This run uses the ASAP7 PDK with modified .lib files. The gates' delay, capacitance and power values were changed, so the results differ from those of the original ASAP7. The other PDK files (.lef, .gds, wire RC) are unchanged.

==> src/rtl/sat_counter.sv <==
// sat_counter: saturating up-counter.
//   clk_i, reset_n_i - clock, asynchronous active-low reset
//   clear_i          - synchronous zero, wins over en_i
//   en_i             - add inc_i this edge
//   inc_i            - increment amount (INC_WIDTH bits, INC_WIDTH <= WIDTH)
//   cnt_o            - current count; sticks at all-ones instead of wrapping
module sat_counter #(
  parameter int unsigned WIDTH     = 32,
  parameter int unsigned INC_WIDTH = 1
) (
  input  logic                 clk_i,
  input  logic                 reset_n_i,
  input  logic                 clear_i,
  input  logic                 en_i,
  input  logic [INC_WIDTH-1:0] inc_i,
  output logic [WIDTH-1:0]     cnt_o
);

  logic [WIDTH-1:0] cnt_q;
  logic [WIDTH-1:0] cnt_d;
  logic [WIDTH:0]   inc_ext;
  logic [WIDTH:0]   sum;

  always_comb begin
    inc_ext                 = '0;
    inc_ext[INC_WIDTH-1:0]  = inc_i;
    // One extra bit catches the carry out that means "would wrap".
    sum                     = {1'b0, cnt_q} + inc_ext;
    cnt_d                   = cnt_q;
    if (clear_i) begin
      cnt_d = '0;
    end else if (en_i) begin
      cnt_d = sum[WIDTH] ? '1 : sum[WIDTH-1:0];
    end
  end

  always_ff @(posedge clk_i or negedge reset_n_i) begin
    if (!reset_n_i) begin
      cnt_q <= '0;
    end else begin
      cnt_q <= cnt_d;
    end
  end

  assign cnt_o = cnt_q;

endmodule

==> config.mk <==
export PLATFORM = asap7
export DESIGN_NAME = sat_counter
export DESIGN_NICKNAME = d
export VERILOG_FILES = /design/src/rtl/sat_counter.sv
export SDC_FILE = /design/constraint.sdc
export NUM_CORES = 1
export LEC_CHECK = 0
export BUFFER_PORTS_ARGS = -buffer_cell BUFx2_ASAP7_75t_R
export CORE_UTILIZATION = 50
export CORNER = WC
export DETAILED_ROUTE_END_ITERATION = 12
export PLACE_DENSITY = 0.73
export SLEW_MARGIN = 5
export SYNTH_ARGS = -nofsm -noshare
export SYNTH_HDL_FRONTEND = slang
export SYNTH_SLANG_ARGS = --single-unit
export WC_NLDM_LIB_FILES = /design/modified/asap7sc7p5t_AO_RVT_SS_nldm_211120.lib /design/modified/asap7sc7p5t_INVBUF_RVT_SS_nldm_220122.lib /design/modified/asap7sc7p5t_OA_RVT_SS_nldm_211120.lib /design/modified/asap7sc7p5t_SIMPLE_RVT_SS_nldm_211120.lib /design/modified/asap7sc7p5t_SEQ_RVT_SS_nldm_220123.lib
==> constraint.sdc <==
# times in ps, capacitances in fF
create_clock -name clk_i -period 370 [get_ports clk_i]
set_clock_uncertainty 5 [all_clocks]
set_input_delay 37 -clock clk_i [delete_from_list [all_inputs] [get_ports clk_i]]
set_output_delay 37 -clock clk_i [all_outputs]
set_load 1 [all_outputs]
==> asap7_excerpts/config.mk <==
# Excerpt of asap7/config.mk
# The design's config.mk overrides what is set with ?=.
export DONT_USE_CELLS          = *x1p*_ASAP7* *xp*_ASAP7*
export DONT_USE_CELLS          += SDF* ICG*
export IO_PLACER_H             ?= M4
export IO_PLACER_V             ?= M5
export PLACE_DENSITY ?= 0.60
export MIN_ROUTING_LAYER       ?= M2
export MIN_CLK_ROUTING_LAYER   ?= M4
export MAX_ROUTING_LAYER       ?= M7
==> asap7_excerpts/tech.lef <==
# Excerpt of asap7/lef/asap7_tech_1x_201209.lef
LAYER M2
  TYPE ROUTING ;
  DIRECTION HORIZONTAL ;
  WIDTH 0.018 ;
  PITCH 0.045 0.036 ;
END M2
LAYER M3
  TYPE ROUTING ;
  DIRECTION VERTICAL ;
  PITCH 0.036 ;
  WIDTH 0.018 ;
END M3
LAYER M4
  TYPE ROUTING ;
  DIRECTION HORIZONTAL ;
  PITCH 0.048 ;
  WIDTH 0.024 ;
END M4
LAYER M5
  TYPE ROUTING ;
  DIRECTION VERTICAL ;
  PITCH 0.048 ;
  WIDTH 0.024 ;
END M5
LAYER M6
  TYPE ROUTING ;
  DIRECTION HORIZONTAL ;
  PITCH 0.064 ;
  WIDTH 0.032 ;
END M6
LAYER M7
  TYPE ROUTING ;
  DIRECTION VERTICAL ;
  PITCH 0.064 ;
  WIDTH 0.032 ;
  TYPE ROUTING ;
  DIRECTION VERTICAL ;
END M7
# Excerpt of asap7/lef/asap7sc7p5t_28_R_1x_220121a.lef
SITE asap7sc7p5t
  CLASS CORE ;
  SIZE 0.054 BY 0.270 ;
END asap7sc7p5t
==> asap7_excerpts/setRC.tcl <==
# Excerpt of asap7/setRC.tcl
# kohm/um and fF/um, for estimates until the routed wires are extracted.
set_layer_rc -layer M2 -resistance 4.62311E-02 -capacitance 1.84542E-01
set_layer_rc -layer M3 -resistance 3.63251E-02 -capacitance 1.53955E-01
set_layer_rc -layer M4 -resistance 2.03083E-02 -capacitance 1.89434E-01
set_layer_rc -layer M5 -resistance 1.93005E-02 -capacitance 1.71593E-01
set_layer_rc -layer M6 -resistance 1.18619E-02 -capacitance 1.76146E-01
set_layer_rc -layer M7 -resistance 1.25311E-02 -capacitance 1.47030E-01
set_wire_rc -signal -resistance 3.23151E-02 -capacitance 1.73323E-01
set_wire_rc -clock -resistance 5.13971E-02 -capacitance 1.44549E-01
==> asap7_excerpts/modified/cells.lib <==
/* modified .lib: these are not the original PDK's values */
/* An excerpt, not the whole library; the values are the modified ones that the flow read. Cells:
   for some kinds of gate, the type with the most total area after synthesis. Some cells of the
   worst setup path after layout are included. Some of that path's arcs have their delay table, with
   only the index points near the path's slews and loads. Of an arc's conditions, only those that
   set its delay on the path are kept. The other tables are samples, cut to their first index
   points. Units and nominal conditions, the same in each file, are given once. Other cells,
   attributes and tables are omitted. */
/* /design/modified/asap7sc7p5t_AO_RVT_SS_nldm_211120.lib (modified) */
library (asap7sc7p5t_AO_RVT_SS_nldm_211120) {
  delay_model : table_lookup;
  capacitive_load_unit (1,ff);
  leakage_power_unit : "1pW";
  time_unit : "1ps";
  voltage_unit : "1V";
  nom_voltage : 0.63;
  lu_table_template (delay_template_7x7_x1) {
    variable_1 : input_net_transition;
    variable_2 : total_output_net_capacitance;
  }
  cell (AOI21x1_ASAP7_75t_R) {
    area : 0.11664;
    leakage_power () {
      value : 1284.23;
    }
    pin (Y) {
      direction : output;
      function : "(!A1 * !B) + (!A2 * !B)";
      timing () {
        related_pin : "A1";
        timing_sense : negative_unate;
        timing_type : combinational;
        cell_rise (delay_template_7x7_x1) {
          index_1 ("5, 10");
          index_2 ("0.36, 0.72, 1.44");
          values ( \
            "13.0081, 15.6629, 20.7747", \
            "14.2921, 16.9663, 22.152" \
          );
        }
      }
    }
    pin (A1) {
      direction : input;
      capacitance : 0.82356;
    }
    pin (A2) {
      direction : input;
      capacitance : 0.708282;
    }
    pin (B) {
      direction : input;
      capacitance : 0.85308;
    }
  }
}
/* /design/modified/asap7sc7p5t_INVBUF_RVT_SS_nldm_220122.lib (modified) */
library (asap7sc7p5t_INVBUF_RVT_SS_nldm_211120) {
  lu_table_template (delay_template_7x7_x1) {
    variable_1 : input_net_transition;
    variable_2 : total_output_net_capacitance;
  }
  power_lut_template (power_template_7x7_x1) {
    variable_1 : input_transition_time;
    variable_2 : total_output_net_capacitance;
  }
  cell (BUFx2_ASAP7_75t_R) {
    area : 0.0729;
    leakage_power () {
      value : 1037.25;
    }
    pin (Y) {
      direction : output;
      function : "A";
      timing () {
        related_pin : "A";
        timing_sense : positive_unate;
        timing_type : combinational;
        cell_rise (delay_template_7x7_x1) {
          index_1 ("80, 160");
          index_2 ("1.44, 2.88");
          values ( \
            "40.3284, 45.0094", \
            "52.4005, 57.3678" \
          );
        }
      }
      internal_power () {
        related_pin : "A";
        rise_power (power_template_7x7_x1) {
          index_1 ("5, 10");
          index_2 ("1.44, 2.88");
          values ( \
            "0.117763, 0.123127", \
            "0.116135, 0.121319" \
          );
        }
      }
    }
    pin (A) {
      direction : input;
      capacitance : 0.54702;
    }
  }
  cell (INVx1_ASAP7_75t_R) {
    area : 0.04374;
    leakage_power () {
      value : 565.726;
    }
    pin (Y) {
      direction : output;
      function : "!A";
      timing () {
        related_pin : "A";
        timing_sense : negative_unate;
        timing_type : combinational;
        cell_rise (delay_template_7x7_x1) {
          index_1 ("5, 10");
          index_2 ("0.72, 1.44");
          values ( \
            "9.33987, 13.7459", \
            "11.0032, 15.4396" \
          );
        }
      }
    }
    pin (A) {
      direction : input;
      capacitance : 0.555615;
    }
  }
}
/* /design/modified/asap7sc7p5t_OA_RVT_SS_nldm_211120.lib (modified) */
library (asap7sc7p5t_OA_RVT_SS_nldm_211120) {
  lu_table_template (delay_template_7x7_x1) {
    variable_1 : input_net_transition;
    variable_2 : total_output_net_capacitance;
  }
  cell (OA211x2_ASAP7_75t_R) {
    area : 0.11664;
    leakage_power () {
      value : 1975.35;
    }
    pin (Y) {
      direction : output;
      function : "(A1 * B * C) + (A2 * B * C)";
      timing () {
        related_pin : "C";
        timing_sense : positive_unate;
        timing_type : combinational;
        when : "(A1 * !A2 * B)";
        cell_rise (delay_template_7x7_x1) {
          index_1 ("5, 10");
          index_2 ("1.44, 2.88");
          values ( \
            "41.3953, 48.2265", \
            "42.7463, 49.5803" \
          );
        }
      }
    }
    pin (A1) {
      direction : input;
      capacitance : 0.36654;
    }
    pin (A2) {
      direction : input;
      capacitance : 0.389936;
    }
    pin (B) {
      direction : input;
      capacitance : 0.295603;
    }
    pin (C) {
      direction : input;
      capacitance : 0.303876;
    }
  }
}
/* /design/modified/asap7sc7p5t_SIMPLE_RVT_SS_nldm_211120.lib (modified) */
library (asap7sc7p5t_SIMPLE_RVT_SS_nldm_211120) {
  lu_table_template (delay_template_7x7_x1) {
    variable_1 : input_net_transition;
    variable_2 : total_output_net_capacitance;
  }
  power_lut_template (power_template_7x7_x1) {
    variable_1 : input_transition_time;
    variable_2 : total_output_net_capacitance;
  }
  cell (AND3x1_ASAP7_75t_R) {
    area : 0.08748;
    leakage_power () {
      value : 1447.49;
    }
    pin (Y) {
      direction : output;
      function : "(A * B * C)";
      timing () {
        related_pin : "A";
        timing_sense : positive_unate;
        timing_type : combinational;
        cell_rise (delay_template_7x7_x1) {
          index_1 ("5, 10");
          index_2 ("0.72, 1.44, 2.88");
          values ( \
            "22.0068, 26.0102, 32.9555", \
            "22.8375, 26.8173, 33.7824" \
          );
        }
      }
    }
    pin (A) {
      direction : input;
      capacitance : 0.433448;
    }
    pin (B) {
      direction : input;
      capacitance : 0.403795;
    }
    pin (C) {
      direction : input;
      capacitance : 0.403171;
    }
  }
  cell (NAND2x1_ASAP7_75t_R) {
    area : 0.08748;
    leakage_power () {
      value : 550.746;
    }
    pin (Y) {
      direction : output;
      function : "(!A) + (!B)";
    }
    pin (A) {
      direction : input;
      capacitance : 0.693674;
    }
    pin (B) {
      direction : input;
      capacitance : 0.693333;
    }
  }
  cell (NAND2x2_ASAP7_75t_R) {
    area : 0.1458;
    pin (Y) {
      direction : output;
      function : "(!A) + (!B)";
      timing () {
        related_pin : "A";
        timing_sense : negative_unate;
        timing_type : combinational;
        cell_rise (delay_template_7x7_x1) {
          index_1 ("10, 20, 40, 80");
          index_2 ("5.76, 11.52");
          values ( \
            "31.1422, 49.8729", \
            "34.6806, 53.5776", \
            "42.4567, 61.2556", \
            "56.6915, 76.2395" \
          );
        }
      }
    }
    pin (A) {
      direction : input;
      capacitance : 1.34342;
    }
    pin (B) {
      direction : input;
      capacitance : 1.43321;
    }
  }
  cell (NOR2x1_ASAP7_75t_R) {
    area : 0.08748;
    leakage_power () {
      value : 1190.23;
    }
    pin (Y) {
      direction : output;
      function : "(!A * !B)";
      timing () {
        related_pin : "A";
        timing_sense : negative_unate;
        timing_type : combinational;
        cell_rise (delay_template_7x7_x1) {
          index_1 ("5, 10");
          index_2 ("0.72, 1.44");
          values ( \
            "12.9686, 17.2932", \
            "14.4864, 18.8431" \
          );
        }
      }
    }
    pin (A) {
      direction : input;
      capacitance : 0.723958;
    }
    pin (B) {
      direction : input;
      capacitance : 0.735854;
    }
  }
  cell (OR3x1_ASAP7_75t_R) {
    area : 0.08748;
    pin (Y) {
      direction : output;
      function : "(A) + (B) + (C)";
      timing () {
        related_pin : "C";
        timing_sense : positive_unate;
        timing_type : combinational;
        cell_rise (delay_template_7x7_x1) {
          index_1 ("20, 40");
          index_2 ("0.72, 1.44");
          values ( \
            "14.4712, 17.2417", \
            "17.9159, 20.703" \
          );
        }
      }
    }
    pin (A) {
      direction : input;
      capacitance : 0.587622;
    }
    pin (B) {
      direction : input;
      capacitance : 0.546666;
    }
    pin (C) {
      direction : input;
      capacitance : 0.547224;
    }
  }
  cell (OR4x1_ASAP7_75t_R) {
    area : 0.10206;
    leakage_power () {
      value : 836.69;
    }
    pin (Y) {
      direction : output;
      function : "(A) + (B) + (C) + (D)";
      timing () {
        related_pin : "D";
        timing_sense : positive_unate;
        timing_type : combinational;
        cell_fall (delay_template_7x7_x1) {
          index_1 ("20, 40");
          index_2 ("1.44, 2.88");
          values ( \
            "36.9728, 42.6261", \
            "38.7616, 44.4104" \
          );
        }
      }
      internal_power () {
        related_pin : "D";
        rise_power (power_template_7x7_x1) {
          index_1 ("5, 10");
          index_2 ("0.72, 1.44, 2.88");
          values ( \
            "0.0454639, 0.0470428, 0.0483355", \
            "0.0444433, 0.0459862, 0.0473611" \
          );
        }
      }
    }
    pin (A) {
      direction : input;
      capacitance : 0.592767;
    }
    pin (B) {
      direction : input;
      capacitance : 0.545572;
    }
    pin (C) {
      direction : input;
      capacitance : 0.541263;
    }
    pin (D) {
      direction : input;
      capacitance : 0.561692;
    }
  }
  cell (OR5x1_ASAP7_75t_R) {
    area : 0.11664;
    pin (Y) {
      direction : output;
      function : "(A) + (B) + (C) + (D) + (E)";
      timing () {
        related_pin : "B";
        timing_sense : positive_unate;
        timing_type : combinational;
        cell_fall (delay_template_7x7_x1) {
          index_1 ("10, 20, 40, 80");
          index_2 ("1.44, 2.88");
          values ( \
            "39.9695, 46.252", \
            "40.9672, 47.2262", \
            "43.028, 49.2783", \
            "47.4858, 53.7705" \
          );
        }
      }
    }
    pin (A) {
      direction : input;
      capacitance : 0.516872;
    }
    pin (B) {
      direction : input;
      capacitance : 0.465171;
    }
    pin (C) {
      direction : input;
      capacitance : 0.463518;
    }
    pin (D) {
      direction : input;
      capacitance : 0.464887;
    }
    pin (E) {
      direction : input;
      capacitance : 0.504687;
    }
  }
  cell (TIEHIx1_ASAP7_75t_R) {
    area : 0.04374;
    leakage_power () {
      value : 0.82382;
    }
    pin (H) {
      direction : output;
      function : "1";
    }
  }
}
/* /design/modified/asap7sc7p5t_SEQ_RVT_SS_nldm_220123.lib (modified) */
library (asap7sc7p5t_SEQ_RVT_SS_nldm_220123) {
  lu_table_template (delay_template_7x7) {
    variable_1 : input_net_transition;
    variable_2 : total_output_net_capacitance;
  }
  power_lut_template (passive_power_template_7x1) {
    variable_1 : input_transition_time;
  }
  cell (DFFASRHQNx1_ASAP7_75t_R) {
    area : 0.37908;
    leakage_power () {
      value : 3243.56;
    }
    pin (QN) {
      direction : output;
      function : "IQN";
      timing () {
        related_pin : "CLK";
        timing_sense : non_unate;
        timing_type : rising_edge;
        cell_fall (delay_template_7x7) {
          index_1 ("20, 40, 80");
          index_2 ("0.72, 1.44, 2.88");
          values ( \
            "55.8214, 61.8993, 71.1315", \
            "60.3098, 66.3871, 75.6256", \
            "67.47, 73.5709, 82.81" \
          );
        }
      }
    }
    pin (CLK) {
      direction : input;
      capacitance : 0.355865;
      internal_power () {
        when : "(!D * !RESETN * !SETN * !QN)";
        rise_power (passive_power_template_7x1) {
          index_1 ("5, 10");
          values ( \
            "0.186796, 0.185412" \
          );
        }
      }
    }
    pin (D) {
      direction : input;
      capacitance : 0.432805;
    }
    pin (RESETN) {
      direction : input;
      capacitance : 0.5773;
    }
    pin (SETN) {
      direction : input;
      capacitance : 0.841656;
    }
    ff (IQN,IQNN) {
      clear : "!SETN";
      clocked_on : "CLK";
      next_state : "!D";
      preset : "!RESETN";
    }
  }
}
# results with the modified .lib
Word-level counts from Yosys, hierarchy flattened
Cells that the tools add are included.
- reduce and logical (&&, ||, !) cells: 1
- order comparisons: 0
- eq/ne operators: 0
- add/sub/neg operators: 1
- shift-type cells: 0
- divide/modulo/power cells: 0
- muxes and demuxes: 3
- bitwise gates (word level): 0
- multipliers: 0
- operators with widths (kind ; count):
    $mux W32 ; 3
    $add A32 B1 Y33 ; 1
    $reduce_bool A2 Y1 ; 1
- ROM bits: 0
- register bits after elaboration: 32
- bits in latches: 0
- memories kept: 0
- bits in writable memories: 0
- word-level logic and storage cells: 6

Logic depth before layout (Yosys ltp)
- depth after elaboration: 4
- gate-level depth with buffers: 10

Worst setup path before layout
No wires, ideal clock.
- kind: register to register
- start: register cnt_q[11], in the netlist cnt_o[11]
- end: register cnt_q[22], in the netlist cnt_o[22]
- setup time: 21.1 ps
- stages on the path, launching flop included: 10
- data arrival time: 374.5 ps
- data required time: 343.9 ps
- path slack: -30.6 ps
- cells stage by stage: DFFASRHQNx1 -> OR4x1 -> OR5x1 -> OR5x1 -> BUFx6f -> NAND2x2 -> BUFx6f -> OA21x2 -> OA21x2 -> BUFx3
- word-level cells in the longest chain between the ends: 4
- RTL lines (element ; RTL line ; text):
    from (decl) ; 19 ; logic [WIDTH-1:0] cnt_q;
    from (signal assigned) ; 41 ; cnt_q <= cnt_d;
    $add A32 B1 Y33 ; 28 ; sum = {1'b0, cnt_q} + inc_ext;
    $mux W32 ; 33 ; cnt_d = sum[WIDTH] ? '1 : sum[WIDTH-1:0];
    $mux W32 ; 32 ; end else if (en_i) begin
    $mux W32 ; 30 ; if (clear_i) begin
Every way passes these cells. The select of a mux whose other input is x is not followed.
A chain may end at the register's enable or synchronous reset.

Worst setup path in the final report
- start: register cnt_q[13], in the netlist cnt_o[13]
- end: register cnt_q[20], in the netlist cnt_o[20]
The elaborated chain is that of the path after synthesis.

Cells and area after synthesis, for the excerpt's cell types
- instances and area (cell type ; count ; area (um2)):
    DFFASRHQNx1 ; 32 ; 12.131
    OR4x1 ; 26 ; 2.654
    OR3x1 ; 28 ; 2.449
    BUFx2 ; 27 ; 1.968
    INVx1 ; 37 ; 1.618
    OR5x1 ; 13 ; 1.516
    OA211x2 ; 12 ; 1.400
    AOI21x1 ; 10 ; 1.166
    AND3x1 ; 8 ; 0.700
    NOR2x1 ; 7 ; 0.612
    NAND2x1 ; 5 ; 0.437
    NAND2x2 ; 1 ; 0.146
    TIEHIx1 ; 1 ; 0.044
    types not in the excerpt (11) ; 51 ; 5.657
    total ; 258 ; 32.499

Cell delays on the worst setup path of the routed design
With extracted wires. A load is pins plus wire; the timer also models wire resistance, so a delay can differ from the table's value at that load.
- kind: register to register
- launch clock arrival: 64.8 ps
- arcs (cell type ; pins ; edge in and out ; input wire delay (ps) ; input transition (ps) ; output load (fF) ; cell delay (ps) ; output arrival (ps)):
    DFFASRHQNx1 ; CLK -> QN ; rise -> fall ; 0.0 ; 38.6 ; 1.21 ; 64.1 ; 129.0
    OR4x1 ; D -> Y ; fall -> fall ; 0.1 ; 26.8 ; 1.49 ; 37.7 ; 166.8
    OR5x1 ; E -> Y ; fall -> fall ; 0.1 ; 17.2 ; 2.04 ; 47.4 ; 214.4
    OR5x1 ; B -> Y ; fall -> fall ; 0.2 ; 23.1 ; 1.93 ; 43.4 ; 257.9
    NAND2x2 ; A -> Y ; fall -> rise ; 0.1 ; 22.3 ; 9.53 ; 47.6 ; 305.7
    BUFx2 ; A -> Y ; rise -> rise ; 0.8 ; 81.6 ; 2.11 ; 42.7 ; 349.2
    OR3x1 ; C -> Y ; rise -> rise ; 0.2 ; 20.4 ; 0.41 ; 13.3 ; 362.7
    OA211x2 ; C -> Y ; rise -> rise ; 0.0 ; 6.3 ; 0.54 ; 37.5 ; 400.2
- data arrival time: 400.2 ps
- data required time: 409.3 ps
- path slack: 9.1 ps

# results with the modified .lib
==> results.yml <==
yosys:
  async_flop_share_pct: 100.0
  synthCells: 258
  yosys_warnings: 1
  synthFlopType: "DFFASRHQNx1"
  avgSynthCellArea_um2: 0.1260
  synth_area_um2: 32.50
  synth_cell_type_count: 24
  yosys_register_bits: 32
  sequential_area_share_after_synthesis_pct: 37.33
clocking:
  cts-resized-gates: 0
  tritoncts: "built"
  clk_transition_reported_paths_ps: 39
  worst_skew_pair.late_latency_ps: 65
  htreeDepth: 2
  cts_num_sinks: 32
  holdBufCountCts: 0
  cts-buffers-inserted: 5
  cts_setup_buffers: 0
  cts.root.buffer_cell: "BUFx2"
  clock_tree.buffer_depth: 2
die:
  start_util_pct: 51.93
  design.portCount: 37
  dieArea_um2: 101.2
  die_h_um: 10.06
  placeableCoreArea_um2: 62.58
  die_width_um: 10.06
  row_count: 29
grt:
  grt_max_degree: 33
  all_layer_global_routing_usage_pct: 9.125
  grt_pass1_wl_um: 1166
  vias_in_the_first_global_route: 2506
  total_grt_overflow: 0
sta:
  period_share_pct: 97.55
  rsz0062_at_grt: "false"
  finalWorstPathRequiredPeriod_ps: 360.9
  fmax_mhz: 2771
  finalMaxSlewViolations: 0
  worst_slew_pin_slew_ps: 192.5
  final-setup-viol-count: 0
  slew_headroom_pct: 39.84
  worst_slack_ps: 9.059
  final-hold-violation-count: 0
placed_design:
  dp_cells: 382
  setup_slack_after_placement_ps: 14.89
  gpl.final_weighted_congestion: 0.5449
  detailed_place_hpwl_um: 541.1
  portBuffers: 36
final_layout:
  n_fill_cell: 390
  layout.cells.most_common: "BUFx2"
  post_route_cells_drive_above_1_share_pct: 33.13
  most_used_cells_in_the_layout_excluding_fill_and_tap_cells: "BUFx2, INVx1, DFFASRHQNx1, TIEHIx1, OR3x1"
  area.growth.synth_to_final_pct: 18.71
  finalNetCount: 336
  antenna_cells_inserted: 0
  final_cells: 390
  largest_reg_flops: 32
setup_path:
  startpoint_type: "flip-flop"
  cp_max_fo: 12
  critical_path_class: "flip-flop to flip-flop"
  arrival_time_of_data_at_the_critical_path_endpoint_ps: 400
  reg2regPathDepth: 7
  reg2reg_slack_ps: 9
  crit_path_end_kind: "flip-flop"
  cp.required_ps: 409
routing:
  via_count: 2733
  drtIter0Drc: 60
  drt.antenna.violating_nets: 0
  drt-vias-per-instance: 7.008
  routed_wirelength_um: 732
  routed_wire_length_per_instance_um: 1.877
  detail_route.drc_violations: 0
  detail_route.first_pass.iterations: 3
worst_hold_path:
  timing.hold.worst.class: "input port to asynchronous set/reset pin"
job:
  timing.max_cap.violations: 0
status:
  run_status: "finished, final reports clean"
power_and_ir_drop:
  power.ir.vdd_worst_mv: 0.7123
  cellLeakagePower_nw: 308.7
  power_per_cell_area_mw_per_mm2: 2295
## final timing paths
| kind | start | endpoint |
|---|---|---|
| setup / recovery | cnt_o[13] | cnt_o[20] |
| max in group asynchronous | reset_n_i | cnt_o[6] |
| hold reg to reg | cnt_o[31] | cnt_o[31] |
| min in group clk_i | clear_i | cnt_o[5] |
| hold / removal | reset_n_i | cnt_o[29] |
| setup reg to reg | cnt_o[13] | cnt_o[20] |
## through the flow
| step | hold slack [ps] | util (%) | power, mW | instance area (um^2) | setup TNS [ps] |
|---|---|---|---|---|---|
| 6_report | 2.194 | 61.65 | 0.08855 | 38.58 | 0 |
| 5_1_grt | 4.193 | 61.65 | 0.09205 | 38.58 | 0 |
| 4_1_cts | 6.301 | 61.65 | 0.08873 | 38.58 | 0 |
| 3_5_place_dp | 58.18 | 60.69 | 0.05003 | 37.98 | 0 |
| 3_3_place_gp | 57.61 | 60.69 | 0.05000 | 37.98 | 0 |
| 2_1_floorplan | 13.64 | - | 0.04695 | 33.97 | -215.1 |
## per-layer routing
| metal | GRT usage, % | wire, um |
|---|---|---|
| M3 | 17.95 | 356 |
| M6 | 0 | 0 |
| M5 | 2.747 | 23 |
| M7 | 0 | 0 |
| M4 | 2.758 | 83 |
| M2 | 21.04 | 269 |
## critical path, stage by stage, from the launching register on
cell and delay [ps]:
DFFASRHQNx1 64, OR4x1 38, OR5x1 47, OR5x1 43
NAND2x2 48, BUFx2 43, OR3x1 13, OA211x2 37
## synth_stat cells, types with 2 or more instances
master	number	share of area [%]
AND2x2	2	0.54
AND3x1	8	2.2
AO21x1	9	2.4
AO221x1	2	0.90
AOI211x1	6	3.2
AOI21x1	10	3.6
BUFx2	27	6.1
BUFx3	4	1.1
BUFx6f	2	0.90
DFFASRHQNx1	32	37
INVx1	37	5.0
NAND2x1	5	1.3
NOR2x1	7	1.9
OA211x2	12	4.3
OA21x2	9	2.8
OAI21x1	6	2.2
OR2x2	9	2.4
OR3x1	28	7.5
OR4x1	26	8.2
OR5x1	13	4.7
## kinds of logic (layout without fill, tap and decap cells)
group           count (synthesis)  count (layout)  share of synthesized area (%)
compound gates                 55              55                          19.87
buf+inv                        70             113                          13.01
flops                          32              32                          37.33
other cells                     1              32                         0.1346
simple gates                  100             100                          29.65
## report_power, final
group	leakage, nW	switching [mW]	internal (mW)	total (mW)
logic	258	0.00784	0.00222	0.0103
clock network	4.41	0.0243	0.0153	0.0396
registers	46.6	0.000232	0.0384	0.0386
total	309	0.0323	0.0559	0.0886
## final cells by class
| cell class | count | area, um^2 | share of cell area (%) |
|---|---|---|---|
| multi-input combinational | 155 | 16.10 | 41.72 |
| timing repair buffer | 68 | 5.045 | 13.08 |
| clock buffer | 8 | 0.5978 | 1.550 |
| sequential | 32 | 12.13 | 31.44 |
| tap | 58 | 1.691 | 4.384 |
| tie | 32 | 1.400 | 3.628 |
| inverter | 37 | 1.618 | 4.195 |
Note: power is estimated with default switching activity, not from simulation.
